This design was run with a modified .lib file in place of the original IHP SG13G2 PDK's. Gate delays, capacitances and power were changed (see the excerpt below), so these are not the results of the original IHP SG13G2. The PDK's .lef, .gds and wire RC files are unchanged.

## config.mk

```make
export PLATFORM = ihp-sg13g2
export DESIGN_NAME = he_lb_copy_sched
export DESIGN_NICKNAME = d
export VERILOG_FILES = /design/src/rtl/he_lb_copy_sched.sv
export SDC_FILE = /design/constraint.sdc
export NUM_CORES = 1
export LEC_CHECK = 0
export BUFFER_PORTS_ARGS = -buffer_cell sg13g2_buf_4
export CELL_PAD_IN_SITES_DETAIL_PLACEMENT = 1
export CELL_PAD_IN_SITES_GLOBAL_PLACEMENT = 2
export CORE_UTILIZATION = 30
export DETAILED_ROUTE_END_ITERATION = 12
export LIB_FILES = /design/modified/sg13g2_stdcell_typ_1p20V_25C.lib
export PLACE_DENSITY = 0.69
export SETUP_SLACK_MARGIN = 0.05
export SLEW_MARGIN = 0
export SYNTH_ARGS = -nofsm -noshare
export SYNTH_HDL_FRONTEND = slang
export SYNTH_SLANG_ARGS = --single-unit
export TNS_END_PERCENT = 10
```

## constraint.sdc

```tcl
create_clock -name clk -period 6.1 [get_ports clk]
set_input_delay 0.305 -clock clk [delete_from_list [all_inputs] [get_ports clk]]
set_output_delay 0.305 -clock clk [all_outputs]
set_load 0.005 [all_outputs]
```

## src/rtl/he_lb_copy_sched.sv

```systemverilog
// he_lb_copy_sched: turns a programmed copy job into ordered line read and
// write requests, bounds in-flight lines to the loopback buffer depth, and
// closes each job with a single DSM status write.
`timescale 1ns/1ps
module he_lb_copy_sched #(
  parameter int unsigned ADDR_W    = 64,
  parameter int unsigned CNT_W     = 20,
  parameter int unsigned MAX_OUTST = 32
) (
  input  logic              clk,
  input  logic              rst,
  input  logic              ctl_start,
  input  logic              ctl_stop,
  input  logic [ADDR_W-1:0] cfg_src,
  input  logic [ADDR_W-1:0] cfg_dst,
  input  logic [CNT_W-1:0]  cfg_num_lines,
  input  logic [ADDR_W-1:0] cfg_dsm_base,
  output logic              rd_req_valid,
  input  logic              rd_req_ready,
  output logic [ADDR_W-1:0] rd_req_addr,
  input  logic              rd_rsp_valid,
  output logic              wr_req_valid,
  input  logic              wr_req_ready,
  output logic [ADDR_W-1:0] wr_req_addr,
  output logic              wr_req_dsm,
  input  logic              wr_ack_valid,
  output logic              busy,
  output logic              done,
  output logic              err_cfg,
  output logic              aborted,
  output logic [CNT_W-1:0]  num_reads,
  output logic [CNT_W-1:0]  num_writes
);

  localparam logic [2:0] S_IDLE  = 3'd0;
  localparam logic [2:0] S_RUN   = 3'd1;
  localparam logic [2:0] S_DRAIN = 3'd2;
  localparam logic [2:0] S_DSM   = 3'd3;
  localparam logic [2:0] S_DONE  = 3'd4;

  localparam logic [CNT_W-1:0] CREDITS = CNT_W'(MAX_OUTST);

  logic [2:0]        state, state_n;
  logic [ADDR_W-1:0] src, src_n, dst, dst_n, dsm_base, dsm_base_n;
  logic [CNT_W-1:0]  num_lines, num_lines_n;
  logic [CNT_W-1:0]  rd_issued, rd_issued_n, wr_issued, wr_issued_n;
  logic [CNT_W-1:0]  num_reads_n, num_writes_n, pending_n;
  logic              dsm_sent, dsm_sent_n;
  logic              rd_hs, wr_hs;
  logic              rd_req_valid_n, wr_req_valid_n, wr_req_dsm_n;
  logic              busy_n, done_n, err_cfg_n, aborted_n;
  logic [ADDR_W-1:0] rd_req_addr_n, wr_req_addr_n;

  // State register
  always_ff @(posedge clk or posedge rst) begin
    if (rst) state <= S_IDLE;
    else     state <= state_n;
  end

  // Job registers, counters and registered outputs
  always_ff @(posedge clk or posedge rst) begin
    if (rst) begin
      src          <= '0;
      dst          <= '0;
      dsm_base     <= '0;
      num_lines    <= '0;
      rd_issued    <= '0;
      wr_issued    <= '0;
      num_reads    <= '0;
      num_writes   <= '0;
      dsm_sent     <= 1'b0;
      rd_req_valid <= 1'b0;
      rd_req_addr  <= '0;
      wr_req_valid <= 1'b0;
      wr_req_addr  <= '0;
      wr_req_dsm   <= 1'b0;
      busy         <= 1'b0;
      done         <= 1'b0;
      err_cfg      <= 1'b0;
      aborted      <= 1'b0;
    end else begin
      src          <= src_n;
      dst          <= dst_n;
      dsm_base     <= dsm_base_n;
      num_lines    <= num_lines_n;
      rd_issued    <= rd_issued_n;
      wr_issued    <= wr_issued_n;
      num_reads    <= num_reads_n;
      num_writes   <= num_writes_n;
      dsm_sent     <= dsm_sent_n;
      rd_req_valid <= rd_req_valid_n;
      rd_req_addr  <= rd_req_addr_n;
      wr_req_valid <= wr_req_valid_n;
      wr_req_addr  <= wr_req_addr_n;
      wr_req_dsm   <= wr_req_dsm_n;
      busy         <= busy_n;
      done         <= done_n;
      err_cfg      <= err_cfg_n;
      aborted      <= aborted_n;
    end
  end

  // Next-state, counter and output decode; outputs are built from next-cycle
  // counters so every response/ack is reflected one cycle later.
  always_comb begin
    state_n      = state;
    src_n        = src;
    dst_n        = dst;
    dsm_base_n   = dsm_base;
    num_lines_n  = num_lines;
    rd_issued_n  = rd_issued;
    wr_issued_n  = wr_issued;
    num_reads_n  = num_reads;
    num_writes_n = num_writes;
    dsm_sent_n   = dsm_sent;
    done_n       = done;
    err_cfg_n    = err_cfg;
    aborted_n    = aborted;
    rd_hs        = rd_req_valid && rd_req_ready;
    wr_hs        = wr_req_valid && wr_req_ready;

    case (state)
      S_IDLE, S_DONE: begin
        if (ctl_start) begin
          src_n        = cfg_src;
          dst_n        = cfg_dst;
          dsm_base_n   = cfg_dsm_base;
          num_lines_n  = cfg_num_lines;
          rd_issued_n  = '0;
          wr_issued_n  = '0;
          num_reads_n  = '0;
          num_writes_n = '0;
          dsm_sent_n   = 1'b0;
          aborted_n    = 1'b0;
          err_cfg_n    = (cfg_num_lines == '0);
          done_n       = (cfg_num_lines == '0);
          state_n      = (cfg_num_lines == '0) ? S_DONE : S_RUN;
        end
      end
      S_RUN, S_DRAIN: begin
        if (rd_hs) rd_issued_n = rd_issued + CNT_W'(1);
        if (wr_hs) wr_issued_n = wr_issued + CNT_W'(1);
        // Excess responses/acks are dropped so counters never pass issued
        if (rd_rsp_valid && (num_reads < rd_issued))  num_reads_n  = num_reads + CNT_W'(1);
        if (wr_ack_valid && (num_writes < wr_issued)) num_writes_n = num_writes + CNT_W'(1);
        if (state == S_RUN) begin
          if (ctl_stop) begin
            state_n   = S_DRAIN;
            aborted_n = 1'b1;
          end else if (rd_issued_n == num_lines) begin
            state_n = S_DRAIN;
          end
        end else if ((num_writes_n == rd_issued_n) && (num_reads_n == wr_issued_n)) begin
          state_n = S_DSM;
        end
      end
      S_DSM: begin
        if (wr_hs) dsm_sent_n = 1'b1;
        // DSM ack closes the job and is not counted in num_writes
        if (wr_ack_valid && dsm_sent) begin
          state_n = S_DONE;
          done_n  = 1'b1;
        end
      end
      default: state_n = S_IDLE;
    endcase

    pending_n      = num_reads_n - wr_issued_n;
    busy_n         = (state_n == S_RUN) || (state_n == S_DRAIN) || (state_n == S_DSM);
    rd_req_valid_n = (state_n == S_RUN) && (rd_issued_n < num_lines_n) &&
                     ((rd_issued_n - num_writes_n) < CREDITS);
    rd_req_addr_n  = src_n + ADDR_W'(rd_issued_n);
    wr_req_valid_n = 1'b0;
    wr_req_dsm_n   = 1'b0;
    wr_req_addr_n  = wr_req_addr;
    if (state_n == S_DSM) begin
      wr_req_valid_n = !dsm_sent_n;
      wr_req_dsm_n   = 1'b1;
      wr_req_addr_n  = dsm_base_n;
    end else if ((state_n == S_RUN) || (state_n == S_DRAIN)) begin
      wr_req_valid_n = (pending_n != '0);
      wr_req_addr_n  = dst_n + ADDR_W'(wr_issued_n);
    end
  end

endmodule

```

## ihp-sg13g2_excerpts/config.mk

```make
# From ihp-sg13g2/config.mk (excerpt)
# A value set with ?= is a default, which the design's own settings replace.
export DONT_USE_CELLS += \
sg13g2_lgcp_1 \
sg13g2_sighold \
sg13g2_slgcp_1 \
sg13g2_dfrbp_2
export IO_PLACER_V ?= Metal2
export IO_PLACER_H ?= Metal3
export CORE_MARGIN ?= 17.5
export PLACE_DENSITY ?= 0.65
export MIN_ROUTING_LAYER    ?= Metal2
export MAX_ROUTING_LAYER    ?= Metal5
```

## ihp-sg13g2_excerpts/tech.lef

```lef
# From ihp-sg13g2/lef/sg13g2_tech.lef (excerpt)
LAYER Metal2
  TYPE ROUTING ;
  DIRECTION VERTICAL ;
  PITCH 0.48 ;
  WIDTH 0.20 ;
END Metal2
LAYER Metal3
  TYPE ROUTING ;
  DIRECTION HORIZONTAL ;
  PITCH 0.42 ;
  WIDTH 0.20 ;
END Metal3
LAYER Metal4
  TYPE ROUTING ;
  DIRECTION VERTICAL ;
  PITCH 0.48 ;
  WIDTH 0.20 ;
END Metal4
LAYER Metal5
  TYPE ROUTING ;
  DIRECTION HORIZONTAL ;
  PITCH 0.42 ;
  WIDTH 0.20 ;
END Metal5
# From ihp-sg13g2/lef/sg13g2_stdcell.lef (excerpt)
SITE CoreSite
  CLASS CORE ;
  SIZE 0.48 BY 3.78 ;
END CoreSite
```

## ihp-sg13g2_excerpts/setRC.tcl

```tcl
# From ihp-sg13g2/setRC.tcl (excerpt)
# Resistance in kohm and capacitance in pF, per um of wire. Final timing uses extracted values instead.
set_layer_rc -layer Metal2 -resistance 2.53519E-03 -capacitance 1.69121E-04
set_layer_rc -layer Metal3 -resistance 1.54329E-03 -capacitance 1.82832E-04
set_layer_rc -layer Metal4 -resistance 6.31424E-04 -capacitance 1.66454E-04
set_layer_rc -layer Metal5 -resistance 6.84051E-04 -capacitance 8.57431E-05
set_wire_rc -signal -resistance 2.07259E-03 -capacitance 1.73072E-04
set_wire_rc -clock -resistance 2.48603E-03 -capacitance 1.44812E-04
```

## ihp-sg13g2_excerpts/modified/cells.lib

```liberty
/* modified .lib: these are not the original PDK's values */
/* An excerpt, not the whole library; the values are the modified ones that the flow read. It holds,
   for a selection of cell families, the type with the most instances after synthesis of the first
   run. Some cells of the worst setup path after layout of the first run are included. Delay tables
   are given for some arcs of that path, cut to the rows and columns near its slews and loads. Where
   several tables fit an arc's edges, the slowest sets its delay; tables that set no delay on this
   path are left out. Further tables are examples, with their first few index points only.
   Everything else is left out. */
/* /design/modified/sg13g2_stdcell_typ_1p20V_25C.lib (modified) */
library (sg13g2_stdcell_typ_1p20V_25C) {
  delay_model : table_lookup;
  capacitive_load_unit (1,pf);
  leakage_power_unit : "1pW";
  time_unit : "1ns";
  voltage_unit : "1V";
  nom_voltage : 1.2;
  power_lut_template (POWER_7x7ds1) {
    variable_1 : input_transition_time;
    variable_2 : total_output_net_capacitance;
  }
  lu_table_template (TIMING_DELAY_7x7ds1) {
    variable_1 : input_net_transition;
    variable_2 : total_output_net_capacitance;
  }
  power_lut_template (passive_POWER_7x1ds1) {
    variable_1 : input_transition_time;
  }
  cell (sg13g2_a21oi_1) {
    area : 9.072;
    cell_leakage_power : 210.638;
    pin (Y) {
      direction : "output";
      function : "!((A1*A2)+B1)";
    }
    pin (A1) {
      direction : "input";
      capacitance : 0.00346601;
    }
    pin (A2) {
      direction : "input";
      capacitance : 0.00350691;
    }
    pin (B1) {
      direction : "input";
      capacitance : 0.00331003;
    }
  }
  cell (sg13g2_a221oi_1) {
    area : 14.5152;
    pin (Y) {
      direction : "output";
      function : "!((A1*A2)+(B1*B2)+C1)";
      timing () {
        related_pin : "B2";
        timing_sense : negative_unate;
        timing_type : combinational;
        when : "(A1 * !A2 * B1 * !C1)";
        cell_rise (TIMING_DELAY_7x7ds1) {
          index_1 ("0.0186, 0.0966, 0.174");
          index_2 ("0.001, 0.0234");
          values ( \
            "0.0966024, 0.27621", \
            "0.12264, 0.303831", \
            "0.14174, 0.327907" \
          );
        }
      }
    }
    pin (A1) {
      direction : "input";
      capacitance : 0.00341153;
    }
    pin (A2) {
      direction : "input";
      capacitance : 0.00345284;
    }
    pin (B1) {
      direction : "input";
      capacitance : 0.00336321;
    }
    pin (B2) {
      direction : "input";
      capacitance : 0.00347368;
    }
    pin (C1) {
      direction : "input";
      capacitance : 0.00328429;
    }
  }
  cell (sg13g2_and2_1) {
    area : 9.072;
    cell_leakage_power : 253.202;
    pin (X) {
      direction : "output";
      function : "(A*B)";
      timing () {
        related_pin : "B";
        timing_sense : positive_unate;
        timing_type : combinational;
        cell_fall (TIMING_DELAY_7x7ds1) {
          index_1 ("0.0186, 0.0966, 0.174");
          index_2 ("0.001, 0.0234");
          values ( \
            "0.0417825, 0.0802162", \
            "0.0662088, 0.105412", \
            "0.0821862, 0.122305" \
          );
        }
      }
    }
    pin (A) {
      direction : "input";
      capacitance : 0.00355958;
    }
    pin (B) {
      direction : "input";
      capacitance : 0.00355057;
    }
  }
  cell (sg13g2_buf_1) {
    area : 7.2576;
    cell_leakage_power : 244.904;
    pin (X) {
      direction : "output";
      function : "A";
      timing () {
        related_pin : "A";
        timing_sense : positive_unate;
        timing_type : combinational;
        cell_rise (TIMING_DELAY_7x7ds1) {
          index_1 ("0.0186, 0.0966, 0.174, 0.3294");
          index_2 ("0.001, 0.0234, 0.039, 0.0648, 0.108");
          values ( \
            "0.0352876, 0.0818736, 0.112813, 0.163881, 0.249188", \
            "0.0589118, 0.105952, 0.136941, 0.18793, 0.273367", \
            "0.0736895, 0.121253, 0.152184, 0.203258, 0.288581", \
            "0.0943647, 0.14392, 0.174792, 0.225636, 0.310859" \
          );
        }
      }
    }
    pin (A) {
      direction : "input";
      capacitance : 0.00294241;
    }
  }
  cell (sg13g2_dfrbpq_1) {
    area : 48.9888;
    cell_leakage_power : 1015.93;
    pin (Q) {
      direction : "output";
      function : "IQ";
      timing () {
        related_pin : "CLK";
        timing_sense : non_unate;
        timing_type : rising_edge;
        cell_rise (TIMING_DELAY_7x7ds1) {
          index_1 ("0.0186, 0.0966, 0.174");
          index_2 ("0.039, 0.0648");
          values ( \
            "0.267521, 0.340109", \
            "0.306165, 0.378392", \
            "0.331958, 0.404174" \
          );
        }
      }
    }
    pin (CLK) {
      direction : "input";
      capacitance : 0.00285277;
      internal_power () {
        rise_power (passive_POWER_7x1ds1) {
          index_1 ("0.0186, 0.0966");
          values ( \
            "0.0117096, 0.0113001" \
          );
        }
      }
    }
    pin (D) {
      direction : "input";
      capacitance : 0.00146221;
    }
    pin (RESET_B) {
      direction : "input";
      capacitance : 0.00523926;
    }
    ff (IQ,IQN) {
      clear : "RESET_B'";
      clocked_on : "CLK";
      next_state : "D";
    }
  }
  cell (sg13g2_inv_1) {
    area : 5.4432;
    cell_leakage_power : 106.475;
    pin (Y) {
      direction : "output";
      function : "!(A)";
      timing () {
        related_pin : "A";
        timing_sense : negative_unate;
        timing_type : combinational;
        cell_rise (TIMING_DELAY_7x7ds1) {
          index_1 ("0.0186, 0.0966, 0.174, 0.3294");
          index_2 ("0.039, 0.0648, 0.108");
          values ( \
            "0.0858518, 0.133675, 0.213666", \
            "0.115469, 0.163447, 0.24351", \
            "0.141529, 0.191589, 0.271923", \
            "0.185197, 0.243412, 0.329156" \
          );
        }
      }
    }
    pin (A) {
      direction : "input";
      capacitance : 0.00352696;
    }
  }
  cell (sg13g2_mux2_1) {
    area : 18.144;
    cell_leakage_power : 270.973;
    pin (X) {
      direction : "output";
      function : "(!S*A0)+(S*A1)";
      timing () {
        related_pin : "A0";
        timing_sense : positive_unate;
        timing_type : combinational;
        cell_rise (TIMING_DELAY_7x7ds1) {
          index_1 ("0.0186, 0.0966, 0.174");
          index_2 ("0.001, 0.0234");
          values ( \
            "0.0482127, 0.0913093", \
            "0.0698852, 0.113185", \
            "0.0846331, 0.128478" \
          );
        }
      }
      internal_power () {
        related_pin : "S";
        rise_power (POWER_7x7ds1) {
          index_1 ("0.0186, 0.0966, 0.174");
          index_2 ("0.001, 0.0234");
          values ( \
            "0.0084414, 0.00879535", \
            "0.00835645, 0.00869246", \
            "0.00832743, 0.0085976" \
          );
        }
      }
    }
    pin (A0) {
      direction : "input";
      capacitance : 0.00361472;
    }
    pin (A1) {
      direction : "input";
      capacitance : 0.00374999;
    }
    pin (S) {
      direction : "input";
      capacitance : 0.0065654;
    }
  }
  cell (sg13g2_nand2_1) {
    area : 7.2576;
    cell_leakage_power : 168.178;
    pin (Y) {
      direction : "output";
      function : "!(A*B)";
      timing () {
        related_pin : "B";
        timing_sense : negative_unate;
        timing_type : combinational;
        cell_fall (TIMING_DELAY_7x7ds1) {
          index_1 ("0.174, 0.3294, 0.6408");
          index_2 ("0.001, 0.0234, 0.039, 0.0648, 0.108");
          values ( \
            "0.0421636, 0.111925, 0.150481, 0.211452, 0.312145", \
            "0.0526299, 0.141124, 0.184506, 0.249768, 0.352644", \
            "0.0665332, 0.186558, 0.239996, 0.315375, 0.427877" \
          );
        }
      }
    }
    pin (A) {
      direction : "input";
      capacitance : 0.00317452;
    }
    pin (B) {
      direction : "input";
      capacitance : 0.00327593;
    }
  }
  cell (sg13g2_nor2_1) {
    area : 7.2576;
    cell_leakage_power : 92.8743;
    pin (Y) {
      direction : "output";
      function : "!(A+B)";
    }
    pin (A) {
      direction : "input";
      capacitance : 0.00301027;
    }
    pin (B) {
      direction : "input";
      capacitance : 0.00288987;
    }
  }
  cell (sg13g2_nor4_1) {
    area : 10.8864;
    pin (Y) {
      direction : "output";
      function : "!(A+B+C+D)";
      timing () {
        related_pin : "A";
        timing_sense : negative_unate;
        timing_type : combinational;
        cell_rise (TIMING_DELAY_7x7ds1) {
          index_1 ("0.0966, 0.174, 0.3294");
          index_2 ("0.0234, 0.039");
          values ( \
            "0.339199, 0.491779", \
            "0.355225, 0.508108", \
            "0.383591, 0.536961" \
          );
        }
      }
    }
    pin (A) {
      direction : "input";
      capacitance : 0.00295688;
    }
    pin (B) {
      direction : "input";
      capacitance : 0.00297297;
    }
    pin (C) {
      direction : "input";
      capacitance : 0.00294261;
    }
    pin (D) {
      direction : "input";
      capacitance : 0.00280426;
    }
  }
  cell (sg13g2_o21ai_1) {
    area : 9.072;
    cell_leakage_power : 192.493;
    pin (Y) {
      direction : "output";
      function : "!((A1+A2)*B1)";
      timing () {
        related_pin : "A1";
        timing_sense : negative_unate;
        timing_type : combinational;
        cell_rise (TIMING_DELAY_7x7ds1) {
          index_1 ("0.0186, 0.0966, 0.174");
          index_2 ("0.001, 0.0234");
          values ( \
            "0.0621626, 0.207973", \
            "0.0886739, 0.23811", \
            "0.105912, 0.263901" \
          );
        }
      }
    }
    pin (A1) {
      direction : "input";
      capacitance : 0.00407958;
    }
    pin (A2) {
      direction : "input";
      capacitance : 0.00404213;
    }
    pin (B1) {
      direction : "input";
      capacitance : 0.00388365;
    }
  }
  cell (sg13g2_or2_1) {
    area : 9.072;
    cell_leakage_power : 171.194;
    pin (X) {
      direction : "output";
      function : "(A+B)";
      timing () {
        related_pin : "A";
        timing_sense : positive_unate;
        timing_type : combinational;
        cell_rise (TIMING_DELAY_7x7ds1) {
          index_1 ("0.0186, 0.0966, 0.174");
          index_2 ("0.001, 0.0234, 0.039");
          values ( \
            "0.0450934, 0.0978728, 0.132619", \
            "0.0748243, 0.128022, 0.162811", \
            "0.0939976, 0.147891, 0.182647" \
          );
        }
      }
    }
    pin (A) {
      direction : "input";
      capacitance : 0.00340687;
    }
    pin (B) {
      direction : "input";
      capacitance : 0.00317003;
    }
  }
  cell (sg13g2_xnor2_1) {
    area : 14.5152;
    cell_leakage_power : 428.487;
    pin (Y) {
      direction : "output";
      function : "!(A^B)";
      timing () {
        related_pin : "B";
        timing_sense : non_unate;
        timing_type : combinational;
        cell_rise (TIMING_DELAY_7x7ds1) {
          index_1 ("0.0966, 0.174, 0.3294");
          index_2 ("0.001, 0.0234");
          values ( \
            "0.0754391, 0.216223", \
            "0.0931871, 0.250497", \
            "0.117208, 0.310498" \
          );
        }
      }
      internal_power () {
        related_pin : "B";
        rise_power (POWER_7x7ds1) {
          index_1 ("0.0186, 0.0966");
          index_2 ("0.001, 0.0234, 0.039");
          values ( \
            "0.00612509, 0.00609963, 0.00596067", \
            "0.00586545, 0.00598684, 0.00595734" \
          );
        }
      }
    }
    pin (A) {
      direction : "input";
      capacitance : 0.00758942;
    }
    pin (B) {
      direction : "input";
      capacitance : 0.00686922;
    }
  }
}
```

# results with the modified .lib
=== Use of the excerpt's cells after synthesis of the first run ===
{| class="wikitable"
|+ Instances and area
! library cell !! count !! total area (sq um)
|-
| dfrbpq_1 || 431 || 21114.2
|-
| mux2_1 || 247 || 4481.6
|-
| buf_1 || 240 || 1741.8
|-
| nand2_1 || 229 || 1662.0
|-
| o21ai_1 || 213 || 1932.3
|-
| xnor2_1 || 190 || 2757.9
|-
| nor2_1 || 187 || 1357.2
|-
| a21oi_1 || 176 || 1596.7
|-
| inv_1 || 154 || 838.3
|-
| and2_1 || 81 || 734.8
|-
| nor4_1 || 53 || 577.0
|-
| a221oi_1 || 45 || 653.2
|-
| or2_1 || 37 || 335.7
|-
| types not in the excerpt (22) || 742 || 8119.0
|-
| total || 3025 || 47901.6
|}

=== Slew, load and delay along the final worst setup path of the first run ===
Loads are pin plus wire capacitance. Wire resistance can move a delay away from a plain table lookup.

* Path type: register to register
* Launch clock arrival: 0.2171 ns

{| class="wikitable"
|+ Arc by arc
! library cell !! arc !! transitions !! input wire delay (ns) !! slew at the input (ns) !! load capacitance (pF) !! cell delay (ns) !! arrival at the output (ns)
|-
| dfrbpq_1 || CLK->Q || rise->rise || 0.0000 || 0.0186 || 0.0624 || 0.3319 || 0.5489
|-
| nor2b_1 || B_N->Y || rise->rise || 0.0029 || 0.2594 || 0.0089 || 0.1580 || 0.7099
|-
| o21ai_1 || A1->Y || rise->fall || 0.0001 || 0.0869 || 0.0064 || 0.0881 || 0.7980
|-
| a221oi_1 || B2->Y || fall->rise || 0.0001 || 0.0569 || 0.0048 || 0.1398 || 0.9379
|-
| and3_1 || C->X || rise->rise || 0.0000 || 0.1153 || 0.0054 || 0.1033 || 1.0413
|-
| a21oi_1 || A2->Y || rise->fall || 0.0000 || 0.0277 || 0.0380 || 0.1812 || 1.2226
|-
| nor4_1 || A->Y || fall->rise || 0.0018 || 0.2053 || 0.0375 || 0.4984 || 1.7228
|-
| nand4_1 || C->Y || rise->fall || 0.0010 || 0.5487 || 0.0122 || 0.1685 || 1.8922
|-
| nor4_1 || B->Y || fall->rise || 0.0002 || 0.1216 || 0.0321 || 0.4258 || 2.3182
|-
| nand2_1 || B->Y || rise->fall || 0.0008 || 0.4754 || 0.0253 || 0.1681 || 2.4871
|-
| xnor2_1 || B->Y || fall->rise || 0.0002 || 0.1192 || 0.0093 || 0.1346 || 2.6220
|-
| a221oi_1 || B2->Y || rise->fall || 0.0001 || 0.1217 || 0.0037 || 0.0895 || 2.7115
|-
| [... 2 more ...] || - || - || - || - || - || - || -
|-
| and2_1 || B->X || fall->fall || 0.0002 || 0.0932 || 0.0044 || 0.0711 || 2.9960
|-
| o21ai_1 || A1->Y || fall->rise || 0.0000 || 0.0179 || 0.0033 || 0.0771 || 3.0731
|-
| buf_1 || A->X || rise->rise || 0.0000 || 0.0673 || 0.0695 || 0.1862 || 3.2593
|-
| nand2_1 || B->Y || rise->fall || 0.0045 || 0.2032 || 0.0486 || 0.1791 || 3.4430
|-
| inv_1 || A->Y || fall->rise || 0.0006 || 0.1647 || 0.0536 || 0.1656 || 3.6091
|-
| buf_1 || A->X || rise->rise || 0.0020 || 0.1553 || 0.0428 || 0.1556 || 3.7666
|-
| buf_1 || A->X || rise->rise || 0.0005 || 0.1275 || 0.0206 || 0.1059 || 3.8730
|-
| buf_1 || A->X || rise->rise || 0.0004 || 0.0655 || 0.0502 || 0.1488 || 4.0223
|-
| buf_1 || A->X || rise->rise || 0.0014 || 0.1486 || 0.0385 || 0.1458 || 4.1694
|-
| buf_1 || A->X || rise->rise || 0.0008 || 0.1154 || 0.0244 || 0.1116 || 4.2817
|-
| a21oi_1 || A2->Y || rise->fall || 0.0003 || 0.0753 || 0.0056 || 0.0767 || 4.3587
|-
| a22oi_1 || B2->Y || fall->rise || 0.0001 || 0.0505 || 0.0033 || 0.0667 || 4.4255
|}

* Data arrival time: 4.4256 ns
* Data required time: 6.1895 ns
* Path slack: 1.7639 ns

# results with the modified .lib
==> results of run 1 <==
worst max-delay path by stage:
stage                     slack [ns]  cells after the start                           to                startpoint
final                           1.76                     25  wr_req_addr[48]$_DFFE_PP0P_    wr_issued[9]$_DFF_PP0_
after global routing            1.32                     25  wr_req_addr[48]$_DFFE_PP0P_  num_writes[15]$_DFF_PP0_
after CTS                       1.73                     26  wr_req_addr[48]$_DFFE_PP0P_    rd_issued[1]$_DFF_PP0_
after detailed placement        1.77                     26  wr_req_addr[48]$_DFFE_PP0P_    rd_issued[1]$_DFF_PP0_
after global placement          1.79                     25  wr_req_addr[48]$_DFFE_PP0P_    wr_issued[9]$_DFF_PP0_
after floorplan                 0.56                      1          aborted$_DFFE_PP0P_                       rst
worst reg2reg max path: cells and delay by family (launching register included):
kind / cells / stage delay [ns]
xor gates and xnor gates: 1 / 0.13
and+or+nand+nor: 9 / 1.88
buffers and inverters: 7 / 1.04
DFF: 1 / 0.33
AOI/OAI and AO/OA: 8 / 0.84
metrics by stage:
stage	util, %	hold slack (ns)	worst slack (ns)
finish	35.25	0.2121	1.764
global route	35.25	0.1382	1.316
CTS	35.25	0.1321	1.728
detailed placement	33.39	0.2696	1.768
global placement	33.39	0.2672	1.794
floorplan	-	0.2540	0.5639
registers in the layout, indices dropped and copies added, names as in the netlist, 3 cells and up:
name	cells
dsm_base	64
dst	64
num_lines	20
num_reads	20
num_writes	20
rd_issued	20
rd_req_addr	64
src	64
state	3
wr_issued	20
wr_req_addr	64
power by group through the flow:
stage          Clock (mW)  Sequential (mW)  Combinational (mW)
2_1_floorplan           0             6.25                3.62
3_3_place_gp            0             6.34                5.29
3_5_place_dp            0             6.34                5.31
4_1_cts              2.23             6.33                5.35
5_1_grt              2.34             6.40                5.87
6_report             2.21             6.32                5.27
layout make-up:
cell class / instances / area (um^2)
fill: 11040 / 102500
multi-input combinational: 2130 / 23500
sequential: 431 / 21110
timing repair buffer: 626 / 7405
clock buffer: 66 / 2956
inverter: 154 / 838.3
kinds of logic (layout without fill, tap and decap cells):
family                    Yosys count  after routing
and+or+nand+nor                  1061           1061
xor gates and xnor gates          273            273
AOI/OAI and AO/OA                 549            549
buffers and inverters             464            846
muxes                             247            247
DFF                               431            431
cell usage after synthesis, types with 6 or more instances:
master | number | area share (%)
a221oi_1 | 45 | 1.4
and4_1 | 24 | 0.73
xnor2_1 | 190 | 5.8
nor3_1 | 87 | 1.6
inv_1 | 154 | 1.7
nor4_1 | 53 | 1.2
nand4_1 | 64 | 1.5
nand3_1 | 100 | 1.9
a21oi_1 | 176 | 3.3
a21o_1 | 54 | 1.4
nor2b_1 | 49 | 0.93
dfrbpq_1 | 431 | 44
and2_1 | 81 | 1.5
nand2b_1 | 79 | 1.5
and3_1 | 27 | 0.72
buf_2 | 61 | 1.2
xor2_1 | 83 | 2.5
or3_1 | 15 | 0.40
or2_1 | 37 | 0.70
mux2_1 | 247 | 9.4
buf_4 | 6 | 0.18
o21ai_1 | 213 | 4.0
a22oi_1 | 59 | 1.3
nand2_1 | 229 | 3.5
nor2_1 | 187 | 2.8
buf_1 | 240 | 3.6
nand3b_1 | 12 | 0.32
per-layer routing:
layer,part of all wire [%],global-route usage (%)
Metal5,0,0
Metal4,0.83,0
Metal3,45,14.98
Metal2,54,22.55
==> metrics.md, run 1 <==
| Metric | Value |
|---|---|
| Critical path buffer and inverter count | `7` |
| HPWL after DPL | `roughly 110 mm` |
| Clock tree buffer depth | `3` |
| Core area | `158,300 um^2` |
| Most frequent cells in the layout | `431 x dfrbpq_1, 394 x buf_4, 247 x mux2_1, 232 x buf_1, 229 x nand2_1` |
| Startpoint types | `flop` |
| I/O Pins | `roughly 400` |
| CP max-delay cell | `nor4_1` |
| Sequential area share after synthesis | `between 40 and 50%` |
| Crit path largest cell delay | `around 0.5 ns` |
| Most common cell after layout, fill and taps aside | `dfrbpq_1` |
| Largest family of logic cells by synthesized area | `simple AND/OR/NAND/NOR gates` |
| Worst-Margin Slew | `approximately 0.66 ns` |
| Syn. warnings | `1` |
| WP data required | `6.19 ns` |
| Fraction of final layout cells sized beyond drive strength 1 | `about 14%` |
| Finished Cell Area | `approximately 56,000 um^2` |
| GRT Overall Usage | `approximately 9%` |
| Worst reg2reg startpoint | `wr_issued[9]$_DFF_PP0_` |
| Nets | `about 3,600` |
| Reg2reg setup slack | `~1.8 ns` |
| WP data arrival | `~4.4 ns` |
| Die Area | `roughly 190,000 um^2` |
| NetSw | `approximately 4.6 mW` |
| Chip width | `between 400 and 500 um` |
| Max_cap viols | `0` |
| Max_slew headroom | `between 70% and 80%` |
| Vias | `between 20,000 and 25,000` |
| Final count of pins violating max slew | `0` |
| Largest net degree at the start of global routing | `9` |
| Clock Sinks | `~430` |
| WL Metal4 | `1.139 mm` |
| Floorplan die height | `roughly 430 um` |
| Seq pwr share | `between 40% and 50%` |
| Worst-path maximum fanout | `8` |
| GRT overflow | `0` |
| Hold path cells | `3` |
| Top delay family on crit path | `simple AND/OR/NAND/NOR gates` |
| HP Start | `cfg_dst[1]` |
| Vias in the first global route | `roughly 24,000` |
| Non-Filler Instances | `roughly 3,400` |
| Placement Rows | `105` |
| Gate power share | `roughly two fifths` |
| Cts repair resizes | `0` |
| Post-Synthesis Cells | `roughly 3,000` |
| Clock network power share | `between 10% and 20%` |
| Hold_buf cts | `0` |
| PwrDens | `247.2 nW/um^2` |
| Antenna-violating nets left | `0` |
| # Taps | `0` |
| Post-synth design cell area | `47,900 um^2` |
| Initial core utilization | `between 30% and 40%` |
| Tmin final | `around 4.3 ns` |
| Post-synthesis simple-gate area fraction | `between 10% and 20%` |
| Layout area overhead | `16.51%` |
| Switching fraction of total power | `between 30% and 40%` |
| Post-Place Cell Area | `52,860 um^2` |
| P_leak | `13,030 nW` |
| Total power | `13.80 mW` |
| Mux cell area share after synthesis | `under 10%` |
| Period utilization | `a little under three quarters` |
| Setup TNS | `0 ns` |
| Hold Path Class | `in -> reg` |
| Vias per inst | `~6.6` |
| Max-fanout violation count | `0` |
| Final setup vio count | `0` |
| Netlist cell types | `35` |
| Drt pass-1 iters | `4` |
| Internal power | `9.210 mW` |
| Clock Latency Late Sink | `~0.23 ns` |
| CP Capture Type | `flop` |
| TritonCTS clock tree | `done` |
| Metal2 wire length | `roughly 75 mm` |
| WL final | `between 100 and 150 mm` |
| RSZ-0062 raised after global routing | `no` |
| TritonCTS Buffers | `63` |
| Root Driver | `buf_16` |
| VDD IR-drop max | `0.003106 V` |
| Metal3 wire len | `61.33 mm` |
| Compound-cell area share of the yosys netlist | `11.56%` |
| Routability cong. | `approximately 0.50` |
| #FFs+latches synth | `431` |
| Critical path class | `reg -> reg` |
| Post-synthesis xor/xnor area fraction | `under 10%` |
| Worst r2r dst | `wr_req_addr[48]$_DFFE_PP0P_` |
| Most frequent cell on the critical path | `buf_1` |
| Placed Cells | `3,341` |
| Drt drc | `0` |
| # port buffers | `around 390` |
| Initial DRC Count | `963` |
| Mapped Nets | `3,245` |
| Endpoint, Worst Hold | `dst[1]$_DFF_PP0_` |
| Setup bufs post-CTS | `0` |
| First-pass GRT wire length | `between 150 and 200 mm` |
| Top_reg_cell synth | `dfrbpq_1` |
| Clk_skew | `0.01038 ns` |
| Syn avg cell area | `15.84 um^2` |
| Reg2Reg Depth | `25` |
| Status | `completed` |
| # diodes | `0` |
| Routed WL per cell | `a little over 40 um` |
| Initial antenna violation count | `0` |
| Fmax | `between 200 and 250 MHz` |
| CTS H-tree depth | `3` |
| Final hold violations | `0` |
| Worst-path clk slew | `about 0.020 ns` |
Note: power is estimated with default switching activity, not from simulation.
==> run 2: changes to the inputs <==
--- a/config.mk
+++ b/config.mk
@@ -5,13 +5,14 @@
 export SDC_FILE = /design/constraint.sdc
 export NUM_CORES = 1
 export LEC_CHECK = 0
+export ABC_AREA = 1
 export BUFFER_PORTS_ARGS = -buffer_cell sg13g2_buf_4
 export CELL_PAD_IN_SITES_DETAIL_PLACEMENT = 1
 export CELL_PAD_IN_SITES_GLOBAL_PLACEMENT = 2
 export CORE_UTILIZATION = 30
 export DETAILED_ROUTE_END_ITERATION = 12
 export LIB_FILES = /design/modified/sg13g2_stdcell_typ_1p20V_25C.lib
-export PLACE_DENSITY = 0.69
+export PLACE_DENSITY = 0.73
 export SETUP_SLACK_MARGIN = 0.05
 export SLEW_MARGIN = 0
 export SYNTH_ARGS = -nofsm -noshare
==> constraint.sdc (replaced) <==
create_clock -name clk -period 4.2 [get_ports clk]
set_input_delay 0.21 -clock clk [delete_from_list [all_inputs] [get_ports clk]]
set_output_delay 0.21 -clock clk [all_outputs]
set_load 0.005 [all_outputs]
# results with the modified .lib
==> run 2 against run 1 <==
- clock skew grew 0.0057 ns
- flip-flop and latch count is the same
- worst hold slack lost 0.070 ns
- power rose by 42%
- clock-buffer cell count unchanged
- core utilization is 0.27 points higher
- global-route usage rose by 0.35 points
- die area grew 0.15%
- sequential share of layout area is 0.34 points lower
- combinational power increased by 41%
- worst setup slack worse by 1.0 ns
- first-iteration DRC count rose by 1.3%
==> metrics.md, run 2 <==
| Metric | Value |
|---|---|
| Syn avg cell area | `13.15 um^2 (was 15.84 um^2)` |
| Non-Filler Instances | `4,152 (was 3,407)` |
| Chip width | `434.9 um (was 434.6 um)` |
| Clock Sinks | `431 (unchanged)` |
| Commonest cells in the netlist | `1,173 x nand2_1, 464 x inv_1, 431 x dfrbpq_1 (was 431 x dfrbpq_1, 247 x mux2_1, 240 x buf_1)` |
| Drt pass-1 iters | `5 (was 4)` |
| Top cell type's share of synthesized area | `44.01% (was 44.08%)` |
| Cts repair resizes | `0 (unchanged)` |
| Root Driver | `buf_16 (unchanged)` |
| TritonCTS clock tree | `done (unchanged)` |
| Worst-Margin Slew | `0.5432 ns (was 0.6603 ns)` |
| Most common cell after layout, fill and taps aside | `nand2_1 (was dfrbpq_1)` |
| Max_slew headroom | `78.34% (was 73.67%)` |
| Finished Cell Area | `56,310 um^2 (was 55,810 um^2)` |
| Placed Cells | `4,086 (was 3,341)` |
| CP max-delay cell | `dfrbpq_1 (was nor4_1)` |
| Period utilization | `81.88% (was 71.08%)` |
| WP data arrival | `3.55 ns (was 4.43 ns)` |
| CTS H-tree depth | `3 (unchanged)` |
| GRT busiest layer | `Metal2 (unchanged)` |
| Routed WL per cell | `34.03 um (was 40.24 um)` |
| Fraction of final layout cells sized beyond drive strength 1 | `12.74% (was 13.91%)` |
| Critical path class | `reg -> reg (unchanged)` |
| Largest net degree at the start of global routing | `9 (unchanged)` |
| Final core occ | `35.53% (was 35.25%)` |
| Vias | `23,680 (was 22,550)` |
| Mapped Nets | `3,870 (was 3,245)` |
| CP Capture Type | `flop (unchanged)` |
| Hold_ws | `0.1421 ns (was 0.2121 ns)` |
| Clk_skew | `0.01612 ns (was 0.01038 ns)` |
| VDD IR-drop max | `0.02671 V (was 0.003106 V)` |
| WL final | `141.3 mm (was 137.1 mm)` |
| GR Util Metal4 | `0.03744% (was 0%)` |
| Crit path largest cell delay | `0.24 ns (was 0.50 ns)` |
| Largest area contributor in the netlist | `dfrbpq_1 (unchanged)` |
| # Taps | `0 (unchanged)` |
| Routability cong. | `0.5302 (was 0.4964)` |
| Worst-path maximum fanout | `8 (unchanged)` |
| # diodes | `0 (unchanged)` |
| #FFs+latches synth | `431 (unchanged)` |
| Hold_buf cts | `0 (unchanged)` |
| Most frequent cell on the critical path | `nand2_1 (was buf_1)` |
| Final count of pins violating max slew | `0 (unchanged)` |
| Top delay family on crit path | `simple AND/OR/NAND/NOR gates (unchanged)` |
| Die Area | `189,200 um^2 (was 188,900 um^2)` |
| Total power | `19.59 mW (was 13.80 mW)` |
| Sequential area share after synthesis | `44.01% (was 44.08%)` |
| Top_reg_cell synth | `dfrbpq_1 (unchanged)` |
| WP data required | `4.31 ns (was 6.19 ns)` |
| PwrDens | `347.9 nW/um^2 (was 247.2 nW/um^2)` |
| Final WS setup | `0.7609 ns (was 1.764 ns)` |
| Metal3 Resource Use GR | `16.76% (was 14.98%)` |
| Status | `completed (unchanged)` |
| Layout area overhead | `17.37% (was 16.51%)` |
| Placement Rows | `105 (unchanged)` |
| Top cells by area, synth | `dfrbpq_1 44%, nand2_1 18%, nand2b_1 8.1% (was dfrbpq_1 44%, mux2_1 9.4%, xnor2_1 5.8%)` |
| Final hold violations | `0 (unchanged)` |
| Setup bufs post-CTS | `0 (unchanged)` |
| Setup TNS | `0 ns (unchanged)` |
| Netlist cell types | `32 (was 35)` |
| Vias in the first global route | `26,320 (was 24,410)` |
| GRT Overall Usage | `9.561% (was 9.216%)` |
| Vias per inst | `5.704 (was 6.620)` |
| Critical path buffer and inverter count | `6 (was 7)` |
| Fmax | `290.8 MHz (was 230.6 MHz)` |
| Drt drc | `0 (unchanged)` |
| Nets | `4,371 (was 3,626)` |
| Initial DRC Count | `976 (was 963)` |
| Max-fanout violation count | `0 (unchanged)` |
| P_leak | `12,840 nW (was 13,030 nW)` |
| Most frequent cells in the layout | `1,173 x nand2_1, 463 x inv_1, 431 x dfrbpq_1, 428 x nand2b_1, 394 x buf_4 (was 431 x dfrbpq_1, 394 x buf_4, 247 x mux2_1, 232 x buf_1, 229 x nand2_1)` |
| Final setup vio count | `0 (unchanged)` |
| Core area | `158,500 um^2 (was 158,300 um^2)` |
| Hold Path Class | `in -> reg (unchanged)` |
| Storage cell area | `21,110 um^2 (unchanged)` |
| Post-Synthesis Cells | `3,650 (was 3,025)` |
| Floorplan die height | `434.9 um (was 434.6 um)` |
| Fillcell total | `11,570 (was 11,040)` |
| Clock Latency Late Sink | `0.23 ns (about the same)` |
| Tmin final | `3.439 ns (was 4.336 ns)` |
| # port buffers | `394 (unchanged)` |
| Metal2 Use GR | `21.83% (was 22.55%)` |
| Post-synth design cell area | `47,980 um^2 (was 47,900 um^2)` |
| Clock tree buffer depth | `3 (unchanged)` |
| Post-Place Cell Area | `53,360 um^2 (was 52,860 um^2)` |
| TritonCTS Buffers | `63 (unchanged)` |
| Area taken by multi-input logic gates | `22,420 um^2 (was 23,500 um^2)` |
| Initial core utilization | `30.27% (was 30.26%)` |
| GRT overflow | `0 (unchanged)` |
| I/O Pins | `395 (unchanged)` |
| Top-count cell post-synth | `nand2_1 (was dfrbpq_1)` |
| RSZ-0062 raised after global routing | `no (unchanged)` |
| Worst-path clk slew | `0.02 ns (about the same)` |
| Antenna-violating nets left | `0 (unchanged)` |
| Startpoint types | `flop (unchanged)` |
| Syn. warnings | `1 (unchanged)` |
| HPWL after DPL | `120.0 mm (was 112.9 mm)` |
| Max_cap viols | `0 (unchanged)` |
| Initial antenna violation count | `0 (unchanged)` |
| Dpl ws | `0.7077 ns (was 1.768 ns)` |
| First-pass GRT wire length | `204.2 mm (was 198.3 mm)` |
==> run 2: cell type report <==
type                       instances  area share [%]
inverter                         480           4.707
clock buffer                      66           5.249
timing repair buffer             594           12.74
multi-input combinational       2581           39.81
sequential                       431           37.49
==> run 2: power by group <==
group	internal, mW	switching (mW)
Combinational	2.65	4.77
Sequential	8.43	0.525
Clock	1.76	1.44
==> run 2: worst paths after layout <==
| check | from | endpoint | slack [ns] | depth (start not counted) |
|---|---|---|---|---|
| max | num_writes[14]$_DFF_PP0_ | wr_req_addr[29]$_DFFE_PP0P_ | 0.76 | 35 |
| min reg2reg | wr_req_addr[9]$_DFFE_PP0P_ | wr_req_addr[9]$_DFFE_PP0P_ | 0.26 | 2 |
| min in group asynchronous | rst | rd_req_addr[16]$_DFF_PP0_ | 0.21 | 2 |
| min | cfg_dsm_base[46] | dsm_base[46]$_DFF_PP0_ | 0.14 | 2 |
| max reg2reg | num_writes[14]$_DFF_PP0_ | wr_req_addr[29]$_DFFE_PP0P_ | 0.76 | 35 |
| max in group asynchronous | rst | rd_req_addr[59]$_DFF_PP0_ | 2.78 | 9 |
==> run 2: metal layers <==
metal	routed length, um	vias up
Metal5	0	-
Metal4	1354	0
Metal3	68140	171
Metal2	71800	10950
Metal1	-	12560
==> run 2: cells by family after synthesis <==
group	Yosys count	synth area share, %
and+or+nand+nor	2309	39.23
buffers and inverters	638	9.265
DFF	431	44.01
xor gates and xnor gates	122	3.691
AOI/OAI and AO/OA	103	2.012
muxes	47	1.792
==> run 3: changes to the inputs <==
--- a/config.mk
+++ b/config.mk
@@ -5,14 +5,14 @@
 export SDC_FILE = /design/constraint.sdc
 export NUM_CORES = 1
 export LEC_CHECK = 0
-export ABC_AREA = 1
+export ABC_AREA = 0
 export BUFFER_PORTS_ARGS = -buffer_cell sg13g2_buf_4
 export CELL_PAD_IN_SITES_DETAIL_PLACEMENT = 1
 export CELL_PAD_IN_SITES_GLOBAL_PLACEMENT = 2
 export CORE_UTILIZATION = 30
 export DETAILED_ROUTE_END_ITERATION = 12
 export LIB_FILES = /design/modified/sg13g2_stdcell_typ_1p20V_25C.lib
-export PLACE_DENSITY = 0.73
+export PLACE_DENSITY = 0.72
 export SETUP_SLACK_MARGIN = 0.05
 export SLEW_MARGIN = 0
 export SYNTH_ARGS = -nofsm -noshare
==> constraint.sdc (replaced) <==
create_clock -name clk -period 3 [get_ports clk]
set_input_delay 0.15 -clock clk [delete_from_list [all_inputs] [get_ports clk]]
set_output_delay 0.15 -clock clk [all_outputs]
set_load 0.005 [all_outputs]
# results with the modified .lib
==> run 3 against run 2 <==
- the run now ends with negative setup slack unresolved
- combinational power increased by 67%
- maximum frequency increased by 7.8%
- non-clock buffer count grew 520
- design area up 8.1%
- critical path depth is 10 lower
- cell count is 6.2% lower
- highest routed layer is now Metal5
==> metrics.md, run 3 (synthesis results as in run 1) <==
| Metric | Value |
|---|---|
| Vias | `24,210 (was 23,680)` |
| Chip width | `434.6 um (was 434.9 um)` |
| GRT overflow | `0 (unchanged)` |
| Levels on crit path | `25 (was 35)` |
| Gate power share | `41.7% (was 37.9%)` |
| Hold path cells | `2 (unchanged)` |
| CP Capture Type | `flop (unchanged)` |
| Fmax | `313.4 MHz (was 290.8 MHz)` |
| Worst-path clk slew | `0.02 ns (about the same)` |
| Initial core utilization | `30.26% (was 30.27%)` |
| # port buffers | `394 (unchanged)` |
| Worst-path maximum fanout | `8 (unchanged)` |
| WP data arrival | `3.23 ns (was 3.55 ns)` |
| Max-fanout violation count | `0 (unchanged)` |
| Initial DRC Count | `1,258 (was 976)` |
| RSZ-0062 raised after global routing | `yes (was no)` |
| Root Driver | `buf_16 (unchanged)` |
| Routability cong. | `0.4996 (was 0.5302)` |
| Routed WL per cell | `36.56 um (was 34.03 um)` |
| I/O Pins | `395 (unchanged)` |
| Top delay family on crit path | `compound AO/OA/AOI/OAI gates (was simple AND/OR/NAND/NOR gates)` |
| Failing checks | `negative setup slack` |
| Seq pwr share | `43.2% (was 45.7%)` |
| Final WS setup | `-0.1907 ns (was 0.7609 ns)` |
| Most frequent cells in the layout | `530 x buf_1, 424 x buf_4, 412 x dfrbpq_1, 247 x mux2_1, 227 x nand2_1 (was 1,173 x nand2_1, 463 x inv_1, 431 x dfrbpq_1, 428 x nand2b_1, 394 x buf_4)` |
| Startpoint types | `flop (unchanged)` |
| Reg2Reg Depth | `25 (was 35)` |
| WL final | `142.4 mm (was 141.3 mm)` |
| TritonCTS clock tree | `done (unchanged)` |
| NetSw | `9.948 mW (was 6.739 mW)` |
| Largest net degree at the start of global routing | `9 (unchanged)` |
| Tmin final | `3.191 ns (was 3.439 ns)` |
| Period utilization | `106.4% (was 81.88%)` |
| Initial antenna violation count | `0 (unchanged)` |
| Switching fraction of total power | `33.54% (was 34.40%)` |
| # diodes | `0 (unchanged)` |
| Nets | `4,114 (was 4,371)` |
| TritonCTS Buffers | `63 (unchanged)` |
| Most frequent cell on the critical path | `a221oi_1 (was nand2_1)` |
| Drt pass-1 iters | `4 (was 5)` |
| Internal power | `19.70 mW (was 12.84 mW)` |
| WP data required | `3.03 ns (was 4.31 ns)` |
| Clk_skew | `0.01234 ns (was 0.01612 ns)` |
| Critical path class | `reg -> reg (unchanged)` |
| Final count of pins violating max slew | `0 (unchanged)` |
| Final setup vio count | `1 (was 0)` |
| Die Area | `188,900 um^2 (was 189,200 um^2)` |
| First-pass GRT wire length | `205.3 mm (was 204.2 mm)` |
| PwrDens | `487.1 nW/um^2 (was 347.9 nW/um^2)` |
| Clock Sinks | `431 (unchanged)` |
| CP max-delay cell | `dfrbpq_1 (unchanged)` |
| Finished Cell Area | `60,890 um^2 (was 56,310 um^2)` |
| VDD IR-drop max | `0.007123 V (was 0.02671 V)` |
| CTS H-tree depth | `3 (unchanged)` |
| Fillcell total | `11,010 (was 11,570)` |
| Worst-Margin Slew | `0.3835 ns (was 0.5432 ns)` |
| Max_cap viols | `0 (unchanged)` |
| Vias in the first global route | `25,760 (was 26,320)` |
| Floorplan die height | `434.6 um (was 434.9 um)` |
| # Taps | `0 (unchanged)` |
| Crit path largest cell delay | `0.27 ns (was 0.24 ns)` |
| Status | `finished with violations (was completed)` |
| Hold_ws | `0.07845 ns (was 0.1421 ns)` |
| Hold Path Class | `in -> reg (unchanged)` |
| Final hold violations | `0 (unchanged)` |
| Layout area overhead | `27.10% (was 17.37%)` |
| GRT Overall Usage | `9.518% (was 9.561%)` |
| Critical path buffer and inverter count | `5 (was 6)` |
| Max_slew headroom | `84.71% (was 78.34%)` |
| Vias per inst | `6.216 (was 5.704)` |
| Clock tree buffer depth | `3 (unchanged)` |
| Placement Rows | `105 (unchanged)` |
| Antenna-violating nets left | `0 (unchanged)` |
| Most common cell after layout, fill and taps aside | `buf_1 (was nand2_1)` |
| Fraction of final layout cells sized beyond drive strength 1 | `17.59% (was 12.74%)` |
| P_leak | `12,410 nW (was 12,840 nW)` |
| Post-Place Cell Area | `56,130 um^2 (was 53,360 um^2)` |
| Drt drc | `0 (unchanged)` |
| Clock Latency Late Sink | `0.23 ns (about the same)` |
| Core area | `158,300 um^2 (was 158,500 um^2)` |
| HPWL after DPL | `118.1 mm (was 120.0 mm)` |
| Clock network power share | `15.1% (was 16.4%)` |
-- run 3: cell count changes in the layout (fill, tap and decap cells not counted), sizes merged, moves of 60 or more --
cell | previous run | this run
o21ai | 82 | 213
xor2 | 23 | 83
a21oi | 12 | 178
nand2 | 1195 | 231
inv | 480 | 154
and2 | 3 | 81
nand3 | 321 | 100
mux2 | 47 | 247
xnor2 | 99 | 190
nor3 | 28 | 89
nand2b | 433 | 79
buf | 660 | 1124
-- run 3: through the flow --
stage	worst slack [ns]	std cells	setup TNS, ns	util [%]	total power, mW
after global placement	-0.3836	3726	-11.08	35.46	24.76
after detailed placement	-0.4198	3726	-11.04	35.46	24.85
after CTS	-0.1557	3825	-0.9513	37.65	29.57
final	-0.1907	3895	-0.1907	38.46	29.66
after floorplan	0.1049	3025	0	-	19.97
after global routing	-0.4747	3895	-7.759	38.46	31.30
-- run 3: layer usage --
| metal | track usage, % | routed length, um | vias to the layer above |
|---|---|---|---|
| Metal5 | 0 | 2 | - |
| Metal3 | 15.37 | 63260 | 264 |
| Metal4 | 0.05293 | 2111 | 2 |
| Metal1 | - | - | 12390 |
| Metal2 | 23.36 | 77030 | 11550 |
-- run 3: layout make-up --
class                   instances  area, um^2  area share [%]
repair buffers               1114       12110           19.89
inverters                     154       845.5           1.389
multi-input cells            2130       23830           39.14
clock buffers                  66        2956           4.854
flip-flops and latches        431       21150           34.73
-- run 3: power by group through the flow --
stage | Clock (mW) | Sequential [mW] | Combinational [mW]
finish | 4.48 | 12.8 | 12.4
global route | 4.72 | 13.0 | 13.6
CTS | 4.50 | 12.8 | 12.2
detailed placement | 0 | 12.9 | 12.0
global placement | 0 | 12.8 | 11.9
floorplan | 0 | 12.6 | 7.36
-- run 3: what timing repair did --
| item | 4_1_cts | 5_1_grt |
|---|---|---|
| endpoints found under the setup margin | 80 | 114 |
| gates resized for setup | 39 | 82 |
| pin swaps | 39 | 54 |
| setup buffers | 22 | 25 |
| hold buffers | 11 | 45 |
| hold endpoints to repair | 11 | 45 |
-- run 3: path summary, 6_finish.rpt --
path / start / end / slack, ns
max: rd_issued[11]$_DFF_PP0_ / wr_req_valid$_DFF_PP0_ / -0.19
min: cfg_dsm_base[3] / dsm_base[3]$_DFF_PP0_ / 0.08
max in group asynchronous: rst / rd_req_addr[5]$_DFF_PP0_ / 1.95
min in group asynchronous: rst / rd_req_addr[63]$_DFF_PP0_ / 0.16
max reg2reg: rd_issued[11]$_DFF_PP0_ / wr_req_valid$_DFF_PP0_ / -0.19
min reg2reg: wr_req_addr[16]$_DFFE_PP0P_ / wr_req_addr[16]$_DFFE_PP0P_ / 0.27
